--- config.mk ---
export PLATFORM = asap7
export DESIGN_NAME = network_interface_flat
export DESIGN_NICKNAME = d
export VERILOG_FILES = /design/src/rtl/network_interface_if.sv /design/src/rtl/network_interface.sv /design/src/flat_wrapper.sv
export SDC_FILE = /design/constraint.sdc
export NUM_CORES = 1
export LEC_CHECK = 0
export BUFFER_PORTS_ARGS = -buffer_cell BUFx2_ASAP7_75t_R
export CAP_MARGIN = 20
export CORE_MARGIN = 1.2
export CORE_UTILIZATION = 45
export CORNER = BC
export DETAILED_ROUTE_END_ITERATION = 8
export PLACE_DENSITY = 0.67
export RECOVER_POWER = 50
export SYNTH_ARGS = -nofsm -noshare
export SYNTH_HDL_FRONTEND = slang
export SYNTH_SLANG_ARGS = --single-unit
--- constraint.sdc ---
# times in ps, capacitances in fF
create_clock -name clk -period 560 [get_ports clk]
set_input_delay 112 -clock clk [delete_from_list [all_inputs] [get_ports clk]]
set_output_delay 112 -clock clk [all_outputs]
set_load 0.5 [all_outputs]
--- src/rtl/network_interface_if.sv ---
// Processor/router-facing bundle for one network interface node.
// Latency: n/a (signal grouping only).
// Backpressure: TX toward router is valid/ready (noc_ready); RX from router has none.
interface network_interface_if;
    // Processor TX side
    logic       tx_start;
    logic [1:0] tx_dest;
    logic [2:0] tx_len;
    logic [5:0] tx_data;
    logic       tx_data_valid;
    logic       tx_data_ready;
    logic       tx_busy;
    // Router NI input
    logic [7:0] flit_out;
    logic       flit_out_valid;
    logic       noc_ready;
    // Router NI output
    logic [7:0] rx_flit;
    logic       rx_flit_valid;
    // Processor RX side
    logic [5:0] rx_data;
    logic       rx_data_valid;
    logic       rx_pkt_done;
    logic       rx_err;

    // Environment side: processor plus router
    modport master (
        output tx_start, tx_dest, tx_len, tx_data, tx_data_valid, noc_ready,
               rx_flit, rx_flit_valid,
        input  tx_data_ready, tx_busy, flit_out, flit_out_valid,
               rx_data, rx_data_valid, rx_pkt_done, rx_err
    );

    // Network interface block itself
    modport slave (
        input  tx_start, tx_dest, tx_len, tx_data, tx_data_valid, noc_ready,
               rx_flit, rx_flit_valid,
        output tx_data_ready, tx_busy, flit_out, flit_out_valid,
               rx_data, rx_data_valid, rx_pkt_done, rx_err
    );
endinterface

--- src/rtl/network_interface.sv ---
// Packetizes 6-bit payload words into head/body/tail flits and depacketizes received flits.
// Latency: head flit one cycle after tx_start; RX outputs one cycle after the flit.
// Backpressure: flit_out held stable while noc_ready low, which also drops tx_data_ready; RX never stalls.
module network_interface #(
    parameter logic [1:0] NODE_ID = 2'd0
) (
    input  logic               clk,
    input  logic               rst,
    network_interface_if.slave ni
);

    localparam logic [1:0] FT_IDLE = 2'b00;
    localparam logic [1:0] FT_HEAD = 2'b01;
    localparam logic [1:0] FT_BODY = 2'b10;
    localparam logic [1:0] FT_TAIL = 2'b11;

    typedef enum logic [1:0] {TX_IDLE, TX_BODY, TX_TAIL} tx_state_t;
    typedef enum logic       {RX_WAIT_HEAD, RX_RECV}     rx_state_t;

    // ---------------- TX path ----------------
    tx_state_t  tx_state_q, tx_state_d;
    logic [2:0] tx_len_q,   tx_len_d;
    logic [2:0] tx_cnt_q,   tx_cnt_d;
    logic [5:0] tx_chk_q,   tx_chk_d;
    logic [7:0] flit_q,     flit_d;
    logic       flit_vld_q, flit_vld_d;
    logic       can_load;
    logic       tx_busy;
    logic       tx_rdy;

    // The output register may take a new flit when empty or draining this cycle
    assign can_load = !flit_vld_q || ni.noc_ready;
    assign tx_busy  = (tx_state_q != TX_IDLE) || flit_vld_q;

    // TX next state: an unloaded output register drains to zero/invalid
    always_comb begin
        tx_state_d = tx_state_q;
        tx_len_d   = tx_len_q;
        tx_cnt_d   = tx_cnt_q;
        tx_chk_d   = tx_chk_q;
        flit_d     = flit_q;
        flit_vld_d = flit_vld_q;
        tx_rdy     = 1'b0;
        if (can_load) begin
            flit_d     = '0;
            flit_vld_d = 1'b0;
        end
        case (tx_state_q)
            TX_IDLE: begin
                if (ni.tx_start && can_load && !tx_busy) begin
                    tx_len_d   = ni.tx_len;
                    tx_cnt_d   = '0;
                    tx_chk_d   = '0;
                    flit_d     = {FT_HEAD, ni.tx_dest, ni.tx_len, 1'b0};
                    flit_vld_d = 1'b1;
                    tx_state_d = (ni.tx_len != 3'd0) ? TX_BODY : TX_TAIL;
                end
            end
            TX_BODY: begin
                tx_rdy = can_load;
                if (ni.tx_data_valid && can_load) begin
                    flit_d     = {FT_BODY, ni.tx_data};
                    flit_vld_d = 1'b1;
                    tx_chk_d   = tx_chk_q ^ ni.tx_data;
                    tx_cnt_d   = tx_cnt_q + 3'd1;
                    if (tx_cnt_q + 3'd1 == tx_len_q) begin
                        tx_state_d = TX_TAIL;
                    end
                end
            end
            TX_TAIL: begin
                if (can_load) begin
                    flit_d     = {FT_TAIL, tx_chk_q};
                    flit_vld_d = 1'b1;
                    tx_state_d = TX_IDLE;
                end
            end
            default: tx_state_d = TX_IDLE;
        endcase
    end

    // TX state register; reset abandons any packet in flight without a tail
    always_ff @(posedge clk or negedge rst) begin
        if (!rst) begin
            tx_state_q <= TX_IDLE;
            tx_len_q   <= '0;
            tx_cnt_q   <= '0;
            tx_chk_q   <= '0;
            flit_q     <= '0;
            flit_vld_q <= 1'b0;
        end else begin
            tx_state_q <= tx_state_d;
            tx_len_q   <= tx_len_d;
            tx_cnt_q   <= tx_cnt_d;
            tx_chk_q   <= tx_chk_d;
            flit_q     <= flit_d;
            flit_vld_q <= flit_vld_d;
        end
    end

    assign ni.flit_out       = flit_q;
    assign ni.flit_out_valid = flit_vld_q;
    assign ni.tx_busy        = tx_busy;
    assign ni.tx_data_ready  = tx_rdy;

    // ---------------- RX path ----------------
    rx_state_t  rx_state_q, rx_state_d;
    logic [2:0] rx_len_q,   rx_len_d;
    logic [2:0] rx_cnt_q,   rx_cnt_d;
    logic [5:0] rx_chk_q,   rx_chk_d;
    logic [5:0] rx_data_q,  rx_data_d;
    logic       rx_dv_q,    rx_dv_d;
    logic       rx_done_q,  rx_done_d;
    logic       rx_err_q,   rx_err_d;
    logic [1:0] rx_type;
    logic [5:0] rx_pay;
    logic [1:0] rx_hdest;
    logic [2:0] rx_hlen;

    assign rx_type  = ni.rx_flit[7:6];
    assign rx_pay   = ni.rx_flit[5:0];
    assign rx_hdest = ni.rx_flit[5:4];
    assign rx_hlen  = ni.rx_flit[3:1];

    // RX next state: pulses default low, rx_data holds; a head mid-packet flags and restarts
    always_comb begin
        rx_state_d = rx_state_q;
        rx_len_d   = rx_len_q;
        rx_cnt_d   = rx_cnt_q;
        rx_chk_d   = rx_chk_q;
        rx_data_d  = rx_data_q;
        rx_dv_d    = 1'b0;
        rx_done_d  = 1'b0;
        rx_err_d   = 1'b0;
        if (ni.rx_flit_valid && rx_type != FT_IDLE) begin
            case (rx_state_q)
                RX_WAIT_HEAD: begin
                    if (rx_type == FT_HEAD && rx_hdest == NODE_ID) begin
                        rx_len_d   = rx_hlen;
                        rx_cnt_d   = '0;
                        rx_chk_d   = '0;
                        rx_state_d = RX_RECV;
                    end else begin
                        rx_err_d = 1'b1;
                    end
                end
                RX_RECV: begin
                    case (rx_type)
                        FT_BODY: begin
                            if (rx_cnt_q < rx_len_q) begin
                                rx_data_d = rx_pay;
                                rx_dv_d   = 1'b1;
                                rx_chk_d  = rx_chk_q ^ rx_pay;
                                rx_cnt_d  = rx_cnt_q + 3'd1;
                            end else begin
                                rx_err_d   = 1'b1;
                                rx_state_d = RX_WAIT_HEAD;
                            end
                        end
                        FT_TAIL: begin
                            if (rx_cnt_q == rx_len_q && rx_pay == rx_chk_q) begin
                                rx_done_d = 1'b1;
                            end else begin
                                rx_err_d = 1'b1;
                            end
                            rx_state_d = RX_WAIT_HEAD;
                        end
                        default: begin
                            rx_err_d = 1'b1;
                            if (rx_hdest == NODE_ID) begin
                                rx_len_d   = rx_hlen;
                                rx_cnt_d   = '0;
                                rx_chk_d   = '0;
                                rx_state_d = RX_RECV;
                            end else begin
                                rx_state_d = RX_WAIT_HEAD;
                            end
                        end
                    endcase
                end
                default: rx_state_d = RX_WAIT_HEAD;
            endcase
        end
    end

    // RX state and registered outputs
    always_ff @(posedge clk or negedge rst) begin
        if (!rst) begin
            rx_state_q <= RX_WAIT_HEAD;
            rx_len_q   <= '0;
            rx_cnt_q   <= '0;
            rx_chk_q   <= '0;
            rx_data_q  <= '0;
            rx_dv_q    <= 1'b0;
            rx_done_q  <= 1'b0;
            rx_err_q   <= 1'b0;
        end else begin
            rx_state_q <= rx_state_d;
            rx_len_q   <= rx_len_d;
            rx_cnt_q   <= rx_cnt_d;
            rx_chk_q   <= rx_chk_d;
            rx_data_q  <= rx_data_d;
            rx_dv_q    <= rx_dv_d;
            rx_done_q  <= rx_done_d;
            rx_err_q   <= rx_err_d;
        end
    end

    assign ni.rx_data       = rx_data_q;
    assign ni.rx_data_valid = rx_dv_q;
    assign ni.rx_pkt_done   = rx_done_q;
    assign ni.rx_err        = rx_err_q;

endmodule

--- src/flat_wrapper.sv ---
// flat-port wrapper written by rule: the top's interface ports become plain ports
module network_interface_flat 
#(
    parameter logic [1:0] NODE_ID = 2'd0
)
  (clk, rst, ni_tx_start, ni_tx_dest, ni_tx_len, ni_tx_data, ni_tx_data_valid, ni_noc_ready, ni_rx_flit, ni_rx_flit_valid, ni_tx_data_ready, ni_tx_busy, ni_flit_out, ni_flit_out_valid, ni_rx_data, ni_rx_data_valid, ni_rx_pkt_done, ni_rx_err);
  network_interface_if ni_i ();
  input  logic clk;
  input  logic rst;
  input wire logic [$bits(ni_i.tx_start)-1:0] ni_tx_start;
  input wire logic [$bits(ni_i.tx_dest)-1:0] ni_tx_dest;
  input wire logic [$bits(ni_i.tx_len)-1:0] ni_tx_len;
  input wire logic [$bits(ni_i.tx_data)-1:0] ni_tx_data;
  input wire logic [$bits(ni_i.tx_data_valid)-1:0] ni_tx_data_valid;
  input wire logic [$bits(ni_i.noc_ready)-1:0] ni_noc_ready;
  input wire logic [$bits(ni_i.rx_flit)-1:0] ni_rx_flit;
  input wire logic [$bits(ni_i.rx_flit_valid)-1:0] ni_rx_flit_valid;
  output wire logic [$bits(ni_i.tx_data_ready)-1:0] ni_tx_data_ready;
  output wire logic [$bits(ni_i.tx_busy)-1:0] ni_tx_busy;
  output wire logic [$bits(ni_i.flit_out)-1:0] ni_flit_out;
  output wire logic [$bits(ni_i.flit_out_valid)-1:0] ni_flit_out_valid;
  output wire logic [$bits(ni_i.rx_data)-1:0] ni_rx_data;
  output wire logic [$bits(ni_i.rx_data_valid)-1:0] ni_rx_data_valid;
  output wire logic [$bits(ni_i.rx_pkt_done)-1:0] ni_rx_pkt_done;
  output wire logic [$bits(ni_i.rx_err)-1:0] ni_rx_err;
  assign ni_i.tx_start = ni_tx_start;
  assign ni_i.tx_dest = ni_tx_dest;
  assign ni_i.tx_len = ni_tx_len;
  assign ni_i.tx_data = ni_tx_data;
  assign ni_i.tx_data_valid = ni_tx_data_valid;
  assign ni_i.noc_ready = ni_noc_ready;
  assign ni_i.rx_flit = ni_rx_flit;
  assign ni_i.rx_flit_valid = ni_rx_flit_valid;
  assign ni_tx_data_ready = ni_i.tx_data_ready;
  assign ni_tx_busy = ni_i.tx_busy;
  assign ni_flit_out = ni_i.flit_out;
  assign ni_flit_out_valid = ni_i.flit_out_valid;
  assign ni_rx_data = ni_i.rx_data;
  assign ni_rx_data_valid = ni_i.rx_data_valid;
  assign ni_rx_pkt_done = ni_i.rx_pkt_done;
  assign ni_rx_err = ni_i.rx_err;
  network_interface #(.NODE_ID(NODE_ID)) u_core (.clk(clk), .rst(rst), .ni(ni_i));
endmodule
==> out/results.tsv, run 1 <==
metric	value	unit
status	complete, no violations	
finalSetupViolations	0	
cts_resized	0	
drt_iter0_markers	109	
synth-compound-area-share	20.0	%
ant_nets	0	
via_per_inst	6.49	
worst-path-max-fanout	11	
worstMarginPinSlew	151	ps
routed_wl	735	um
finalInstanceArea	44.1	um^2
wl_m3	368	um
syn_to_final_growth	17.8	%
dpl.hpwl	529	um
p_per_area	11500	nW/um^2
drc	0	
final_layout_size_suffix_gt1_share	30.0	%
drt_first_pass_iters	4	
place.gp.congestion	0.528	
clockRootBuffer	BUFx2	
num_antenna_cells	0	
start_util	46.3	%
ir_worst_vdd	0.00245	V
r2r_start	u_core.tx_state_q[1]	
dieWidth	11.5	um
syn_area	37.4	um^2
grt_max_degree	46	
cap_violations	0	
grt_first_pass_wirelength	1200	um
whs_path_depth	1	
numCtsBuffers	5	
crit_start	ni_noc_ready	
min_period	302	ps
fmax	3.31	GHz
wl_m2	281	um
total_power	0.000509	W
slew_violations	0	
place_area	43.4	um^2
syn_inst	258	
r2r_cells	5	
clk_latency	41	ps
leakagePower	20.3	nW
rows	33	
clk_pin_slew	27	ps
hp-start	u_core.ni.rx_data[4]	
seq_area_frac_synth	45.6	%
io_pins	45	
synth_fa_ha_area_share	0	%
dr_wl_m4	71	um
grt_pass1_vias	2462	
syn_avg_cell_area	0.145	um^2
synth-seq-cells	45	
clock_skew	4.86	ps
criticalPathCategory	in -> out	
num_vias	2635	
core_region_area	80.8	um^2
hold_class	reg -> reg	
cts_setup_buffers	0	
grt_use_total	6.82	%
fin_nets	365	
hold_viol	0	
fin_setup_tns	0	ps
synthXorXnorAreaFrac	6.85	%
clock-sinks	45	
cts_tree	done	
worstPathRequired	448	ps
crit_arrival	190	ps
max-slew-margin-rel	52.8	%
cts_hold_buf	0	
ys_types	35	
cts_buffer_depth	2	
yosys.area_share.simple	19.3	%
wire_per_inst	1.81	um
grt-ovfl-total	0	
end_kind	output port	
dieHeight	11.5	um
portBuffers	44	
startpoint_type	input pin	
yosysWarnings	1	
dieArea	133	um^2
finalCritPeriodShare	54.0	%
htreeDepth	2	
rsz0062_at_grt	no	
synth_comb_area_leader	compound AO/OA/AOI/OAI gates	
==> worst max-delay path, stage by stage <==
cell and delay, ps:
BUFx2 12, OR2x2 32, AND3x1 20, BUFx2 13
==> area by class of cell <==
class	count	area (um^2)
Tap cell	66	1.92
Multi-Input combinational cell	156	17.3
Timing Repair Buffer	44	3.21
Tie cell	45	1.97
Inverter	43	1.98
Sequential cell	45	17.1
Clock buffer	6	0.598
Fill cell	433	36.7
Clock inverter	1	0.0729
==> cell usage in the layout (no fill, tap or decap), drive strengths merged, types with 4 or more instances in the layout <==
master / synthesis / final
AND2: 10 / 10
AND3: 20 / 20
AND4: 8 / 8
AO21: 17 / 17
AO221: 12 / 12
AOI21: 4 / 4
BUF: 13 / 50
DFFASRHQN: 45 / 45
INV: 43 / 44
NAND2: 13 / 13
NOR2: 13 / 13
OA21: 5 / 5
OA211: 6 / 6
OAI22: 6 / 6
OR3: 6 / 6
TIEHI: 1 / 45
XNOR2: 8 / 8
XOR2: 8 / 8
==> worst paths after layout <==
| check | end | slack, ps |
|---|---|---|
| worst max-delay path | ni_tx_data_ready | 258 |
| worst min-delay path | u_core.ni.rx_data[4] | 41 |
| worst max register to register | u_core.tx_state_q[1] | 301 |
| worst min register to register | u_core.ni.rx_data[4] | 41 |
| max in group asynchronous | u_core.tx_len_q[0] | 432 |
| min in group asynchronous | u_core.ni.flit_out[4] | 94 |
==> power breakdown <==
| group | internal (W) | total (W) | switching (W) |
|---|---|---|---|
| combinational | 0.000130 | 0.000227 | 0.0000969 |
| clock | 0.0000253 | 0.0000641 | 0.0000388 |
| sequential | 0.000166 | 0.000218 | 0.0000520 |
| total | 0.000321 | 0.000509 | 0.000188 |
==> per-layer routing <==
| layer | GRT usage, % | share of wire (%) |
|---|---|---|
| M5 | 1.29 | 1.8 |
| M6 | 0 | 0 |
| M3 | 14.2 | 50 |
| M4 | 2.23 | 9.7 |
| M7 | 0 | 0 |
| M2 | 15.4 | 38 |
==> stage by stage <==
| step | std cells | setup WS (ps) | hold slack, ps | util (%) |
|---|---|---|---|---|
| 4_1_cts | 406 | 258 | 40.8 | 54.5 |
| 3_5_place_dp | 399 | 258 | 40.3 | 53.7 |
| 5_1_grt | 406 | 252 | 41.9 | 54.5 |
| 6_report | 406 | 258 | 40.7 | 54.5 |
| 3_3_place_gp | 399 | 258 | 39.6 | 53.7 |
| 2_1_floorplan | 302 | 279 | 38.1 | - |
==> state kept, by name (all words and copies together) (netlist names) <==
| name | flops |
|---|---|
| u_core.rx_chk_q | 6 |
| u_core.tx_chk_q | 6 |
| u_core.rx_state_q | 1 |
| u_core.ni.rx_data_valid | 1 |
| u_core.rx_len_q | 3 |
| u_core.tx_state_q | 2 |
| u_core.ni.rx_err | 1 |
| u_core.ni.rx_data | 6 |
| u_core.tx_cnt_q | 3 |
| u_core.tx_len_q | 3 |
| u_core.ni.flit_out | 8 |
| u_core.rx_cnt_q | 3 |
| u_core.ni.flit_out_valid | 1 |
| u_core.ni.rx_pkt_done | 1 |
==> cell usage after synthesis <==
cell | instances | share of area [%]
DFFASRHQNx1 | 45 | 46
INVx1 | 41 | 4.8
AND3x1 | 20 | 4.7
AO21x1 | 17 | 4.0
NOR2x1 | 13 | 3.0
NAND2x1 | 12 | 2.8
AND2x2 | 10 | 2.3
BUFx2 | 10 | 1.9
AND4x1 | 8 | 2.2
XNOR2x2 | 8 | 3.4
XOR2x2 | 8 | 3.4
AO221x1 | 6 | 2.3
AO221x2 | 6 | 2.6
OA211x2 | 6 | 1.9
OAI22x1 | 6 | 2.3
OR3x1 | 6 | 1.4
OA21x2 | 5 | 1.4
AOI21x1 | 4 | 1.2
AO32x1 | 3 | 0.93
OAI21x1 | 3 | 0.93
OR4x1 | 3 | 0.82
AOI211x1 | 2 | 0.93
NAND3x1 | 2 | 0.86
OA22x2 | 2 | 0.78
OR2x2 | 2 | 0.47
AND5x1 | 1 | 0.31
AO22x1 | 1 | 0.35
BUFx3 | 1 | 0.23
BUFx4f | 1 | 0.31
BUFx6f | 1 | 0.39
INVx3 | 1 | 0.19
INVx6 | 1 | 0.31
NAND2x2 | 1 | 0.39
OA33x2 | 1 | 0.39
TIEHIx1 | 1 | 0.12
==> cells by family (layout without fill, tap and decap cells) <==
group / count (synthesis) / after routing
other: 1 / 45
and+or+nand+nor: 78 / 78
AOI/OAI and AO/OA: 62 / 62
DFF: 45 / 45
buffers and inverters: 56 / 94
xor gates and xnor gates: 16 / 16
No activity file was read; power rests on OpenSTA's default activity.
==> run 2: changes to the inputs <==
- ABC_AREA: unset -> 1
- clock period: 560 -> 305 ps (I/O delays scaled with it)
==> out/results.tsv, run 2 <==
metric	value	unit
core_region_area	90.8	um^2
crit_arrival	192	ps
place.gp.congestion	0.548	
final_cell_mix	BUFx2, INVx1, DFFASRHQNx1, TIEHIx1, NOR2x1	
setup_ws	51.8	ps
final_layout_size_suffix_gt1_share	29.9	%
p_int	0.000543	W
cap_violations	0	
cts_hold_buf	0	
dieWidth	12.1	um
largest_register_ffs	8	
final_common_cell	BUFx2	
drc	0	
ys_types	34	
power_frac_clock	15.3	%
cts_tree	done	
pwr-share-comb	49.0	%
fmax	3.95	GHz
clk_pin_slew	31	ps
ir_worst_vdd	0.00475	V
end_kind	output port	
dieHeight	12.1	um
grt-ovfl-total	0	
finalSetupViolations	0	
synthMostInstantiatedCell	INVx1	
start_util	46.3	%
yosysWarnings	1	
hold_viol	0	
rsz0062_at_grt	no	
regArea	17.1	um^2
syn_avg_cell_area	0.138	um^2
critPathTopFamily	flip-flops	
grt_first_pass_wirelength	1240	um
dp_slack	77.4	ps
yosys-top-cells-area	DFFASRHQNx1, NOR2x1, OAI21x1	
slew_violations	0	
max-slew-margin-rel	53.7	%
synth-async-reset-ratio	100	%
p_per_area	18900	nW/um^2
dieArea	146	um^2
startpoint_type	register	
worst-path-max-fanout	9	
n_fill_cell	491	
cts_setup_buffers	0	
syn_inst	305	
routed_wl	751	um
clock_skew	4.56	ps
synth_top_cell_by_area	DFFASRHQNx1	
worstMarginPinSlew	148	ps
wire_per_inst	1.62	um
dpl.hpwl	583	um
synth-seq-cells	45	
grt_pass1_vias	2723	
drt_iter0_markers	40	
clock-sinks	45	
p_switching	0.000390	W
netlist.area_leader.share	40.6	%
switching_share	41.8	%
multi_input_area	21.9	um^2
syn_to_final_growth	17.5	%
cts_resized	0	
portBuffers	44	
hold_class	in -> reg	
clockRootBuffer	BUFx2	
crit_top_cell	INVx3	
cts_buffer_depth	2	
clk_latency	41	ps
finalCritPeriodShare	83.0	%
grt_use_total	6.43	%
ys_top_cells_by_count	INVx1, DFFASRHQNx1, NOR2x1	
status	complete, no violations	
min_period	253	ps
ant_nets	0	
io_pins	45	
rows	35	
leakagePower	25.3	nW
num_antenna_cells	0	
drt_first_pass_iters	5	
criticalPathCategory	reg -> out	
fin_setup_tns	0	ps
path_buf_inv	3	
syn_area	42.0	um^2
num_vias	2795	
crit_chain	INVx3 > NOR2x2 > INVx3 > NOR2x1 > BUFx2	
fin_nets	419	
worstPathRequired	244	ps
via_per_inst	6.01	
ys_dominant_reg_cell	DFFASRHQNx1	
slowest_stage	DFFASRHQNx1	
critPathMaxStageDelay	64	ps
seq_area_frac_synth	40.6	%
grt_max_degree	46	
htreeDepth	2	
seqPwrFrac	35.7	%
numCtsBuffers	5	
## run 2: changes by cell type in the layout (fill, tap and decap cells not counted), sizes merged, moves of 9 or more
cell / before / now
AND2: 10 / 26
AND3: 20 / 7
AO221: 12 / 2
AOI21: 4 / 13
NAND2: 13 / 32
NOR2: 13 / 36
OAI21: 3 / 24
## run 2: worst register-to-register path: cells and delay by family, from the launching register on
kind | cells | stage delay [ps]
AO/OA/AOI/OAI | 1 | 14
AND/OR/NAND/NOR | 5 | 101
buffers and inverters | 2 | 36
flip-flops | 1 | 56
## run 2: through the flow
stage	power (W)	instances	hold WS (ps)	cell area (um^2)	utilization [%]
finish	0.000934	465	29.6	49.4	54.4
global route	0.000970	465	27.4	49.4	54.4
CTS	0.000940	465	28.5	49.4	54.4
detailed placement	0.000798	457	39.0	48.5	53.4
global placement	0.000791	457	38.8	48.5	53.4
floorplan	0.000727	349	37.7	44.0	-
## run 2: power by group through the flow
stage	sequential, W	clock [W]	combinational [W]
2_1_floorplan	0.000321	0	0.000406
3_3_place_gp	0.000338	0	0.000453
3_5_place_dp	0.000339	0	0.000459
4_1_cts	0.000334	0.000146	0.000460
5_1_grt	0.000338	0.000151	0.000481
6_report	0.000333	0.000143	0.000457
## run 2: path summary, 6_finish.rpt
kind	from	end	slack [ps]	depth (start not counted)
max	u_core.tx_state_q[1]	ni_tx_data_ready	52	5
min	ni_rx_flit[0]	u_core.ni.rx_data[0]	30	3
max reg2reg	u_core.ni.flit_out_valid	u_core.tx_cnt_q[2]	86	8
min reg2reg	u_core.rx_chk_q[2]	u_core.rx_chk_q[2]	40	1
max in group asynchronous	rst	u_core.rx_state_q	231	1
min in group asynchronous	rst	u_core.tx_len_q[1]	46	1
## run 2: cell families (layout without fill, tap and decap cells)
group / after synthesis / in the layout / share of synthesized area, %
xor gates and xnor gates: 12 / 12 / 4.65
other: 1 / 45 / 0.104
buffers and inverters: 56 / 102 / 7.21
DFF: 45 / 45 / 40.6
and+or+nand+nor: 124 / 124 / 30.0
AOI/OAI and AO/OA: 67 / 67 / 17.5
## run 2: layout make-up
class                           instances  share of cell area (%)
Multi-Input combinational cell        203                    44.3
Clock buffer                            8                    1.83
Inverter                               50                    4.72
Tap cell                               70                    4.13
Tie cell                               45                    3.98
Timing Repair Buffer                   44                    6.49
Sequential cell                        45                    34.5
## run 2: metal layers
metal / GRT usage (%) / up-vias / wire length [um]
M6: 0 / 0 / 0
M1: - / 1095 / -
M2: 15.3 / 1543 / 314
M4: 1.76 / 32 / 55
M7: 0 / - / 0
M5: 1.84 / 0 / 27
M3: 12.6 / 125 / 354
==> run 3: changes to the inputs <==
- clock period: 305 -> 250 ps (I/O delays scaled with it)
==> out/results.tsv, run 3 (synthesized netlist as in run 2, its figures left out) <==
metric	value	unit
finalInstanceArea	49.6	um^2
cap_violations	0	
total_power	0.00114	W
rsz0062_at_grt	no	
max-slew-margin-rel	53.4	%
dpl.hpwl	574	um
wire_per_inst	1.57	um
rows	35	
io_pins	45	
cts_resized	0	
via_per_inst	5.91	
fin_cells	466	
portBuffers	44	
hold_class	in -> reg	
ant_nets	0	
clk_pin_slew	30	ps
hold_viol	0	
timing.hold.ws	18.2	ps
numCtsBuffers	5	
clockRootBuffer	BUFx2	
cts_hold_buf	0	
crit_top_cell	INVx3	
grt_first_pass_wirelength	1250	um
leakagePower	25.4	nW
cts_tree	done	
worst-path-max-fanout	9	
start_util	46.3	%
place_area	48.6	um^2
grt_max_degree	46	
crit_chain	INVx3 > NOR2x2 > INVx3 > NOR2x1 > BUFx2	
end_kind	output port	
drt_iter0_markers	68	
grt-ovfl-total	0	
drc	0	
dieHeight	12.1	um
core_region_area	90.8	um^2
num_antenna_cells	0	
cts_setup_buffers	0	
routed_wl	730	um
p_per_area	23100	nW/um^2
cts_buffer_depth	2	
critPathMaxStageDelay	64	ps
dieWidth	12.1	um
slowest_stage	DFFASRHQNx1	
fmax	4.17	GHz
largest_register_ffs	8	
status	complete, no violations	
critPathTopFamily	flip-flops	
min_period	240	ps
slew_violations	0	
finalSetupViolations	0	
worstMarginPinSlew	149	ps
drt_first_pass_iters	2	
fin_setup_tns	0	ps
dieArea	146	um^2
final_common_cell	BUFx2	
clock_skew	3.65	ps
num_vias	2753	
crit_arrival	190	ps
grt_use_total	6.45	%
path_buf_inv	3	
final_cell_mix	BUFx2, INVx1, DFFASRHQNx1, TIEHIx1, NOR2x1	
worstPathRequired	200	ps
fin_nets	420	
finalCritPeriodShare	95.8	%
syn_to_final_growth	17.9	%
criticalPathCategory	reg -> out	
ir_worst_vdd	0.00584	V
htreeDepth	2	
final_layout_size_suffix_gt1_share	30.1	%
startpoint_type	register	
place.gp.congestion	0.522	
clock-sinks	45	
clk_latency	41	ps
grt_pass1_vias	2758	
dp_cells	458	
run 3: report_power, final:
part | switching, W | internal, W
Clock | 0.0000880 | 0.0000903
Combinational | 0.000304 | 0.000257
Sequential | 0.0000829 | 0.000321
Total | 0.000475 | 0.000669
run 3: path summary, 6_finish.rpt:
path	slack (ps)	cells after the start	to	startpoint
setup / recovery	10	5	ni_tx_data_ready	u_core.tx_state_q[1]
hold / removal	18	3	u_core.ni.rx_data[0]	ni_rx_flit[0]
setup reg to reg	44	6	u_core.ni.flit_out[5]	u_core.tx_state_q[1]
hold reg to reg	39	1	u_core.rx_chk_q[2]	u_core.rx_chk_q[2]
max in group asynchronous	185	1	u_core.rx_len_q[1]	rst
min in group asynchronous	32	1	u_core.tx_chk_q[3]	rst
run 3: area by class of cell:
type	instances	area, um^2
inverters	50	2.33
tie cells	45	1.97
multi-input cells	203	21.9
repair buffers	45	3.30
fillers	510	41.3
flip-flops and latches	45	17.1
well taps	70	2.04
clock buffers	8	0.948
run 3: per-stage QoR:
stage          setup WS (ps)  utilization [%]
2_1_floorplan           65.3                -
3_3_place_gp            43.3             53.5
3_5_place_dp            39.9             53.5
4_1_cts                 9.52             54.6
5_1_grt                 1.97             54.6
6_report                10.4             54.6
run 3: worst min-delay path, cell delays in order:
cell and delay, ps:
BUFx2 12, INVx1 7, OAI21x1 6
run 3: per-layer routing:
layer	part of all wire, %	global-route usage [%]	wire [um]
M2	41	14.9	296
M3	47	12.5	343
M4	7.7	1.78	56
M5	4.5	2.34	33
M6	0	0	0
M7	0	0	0
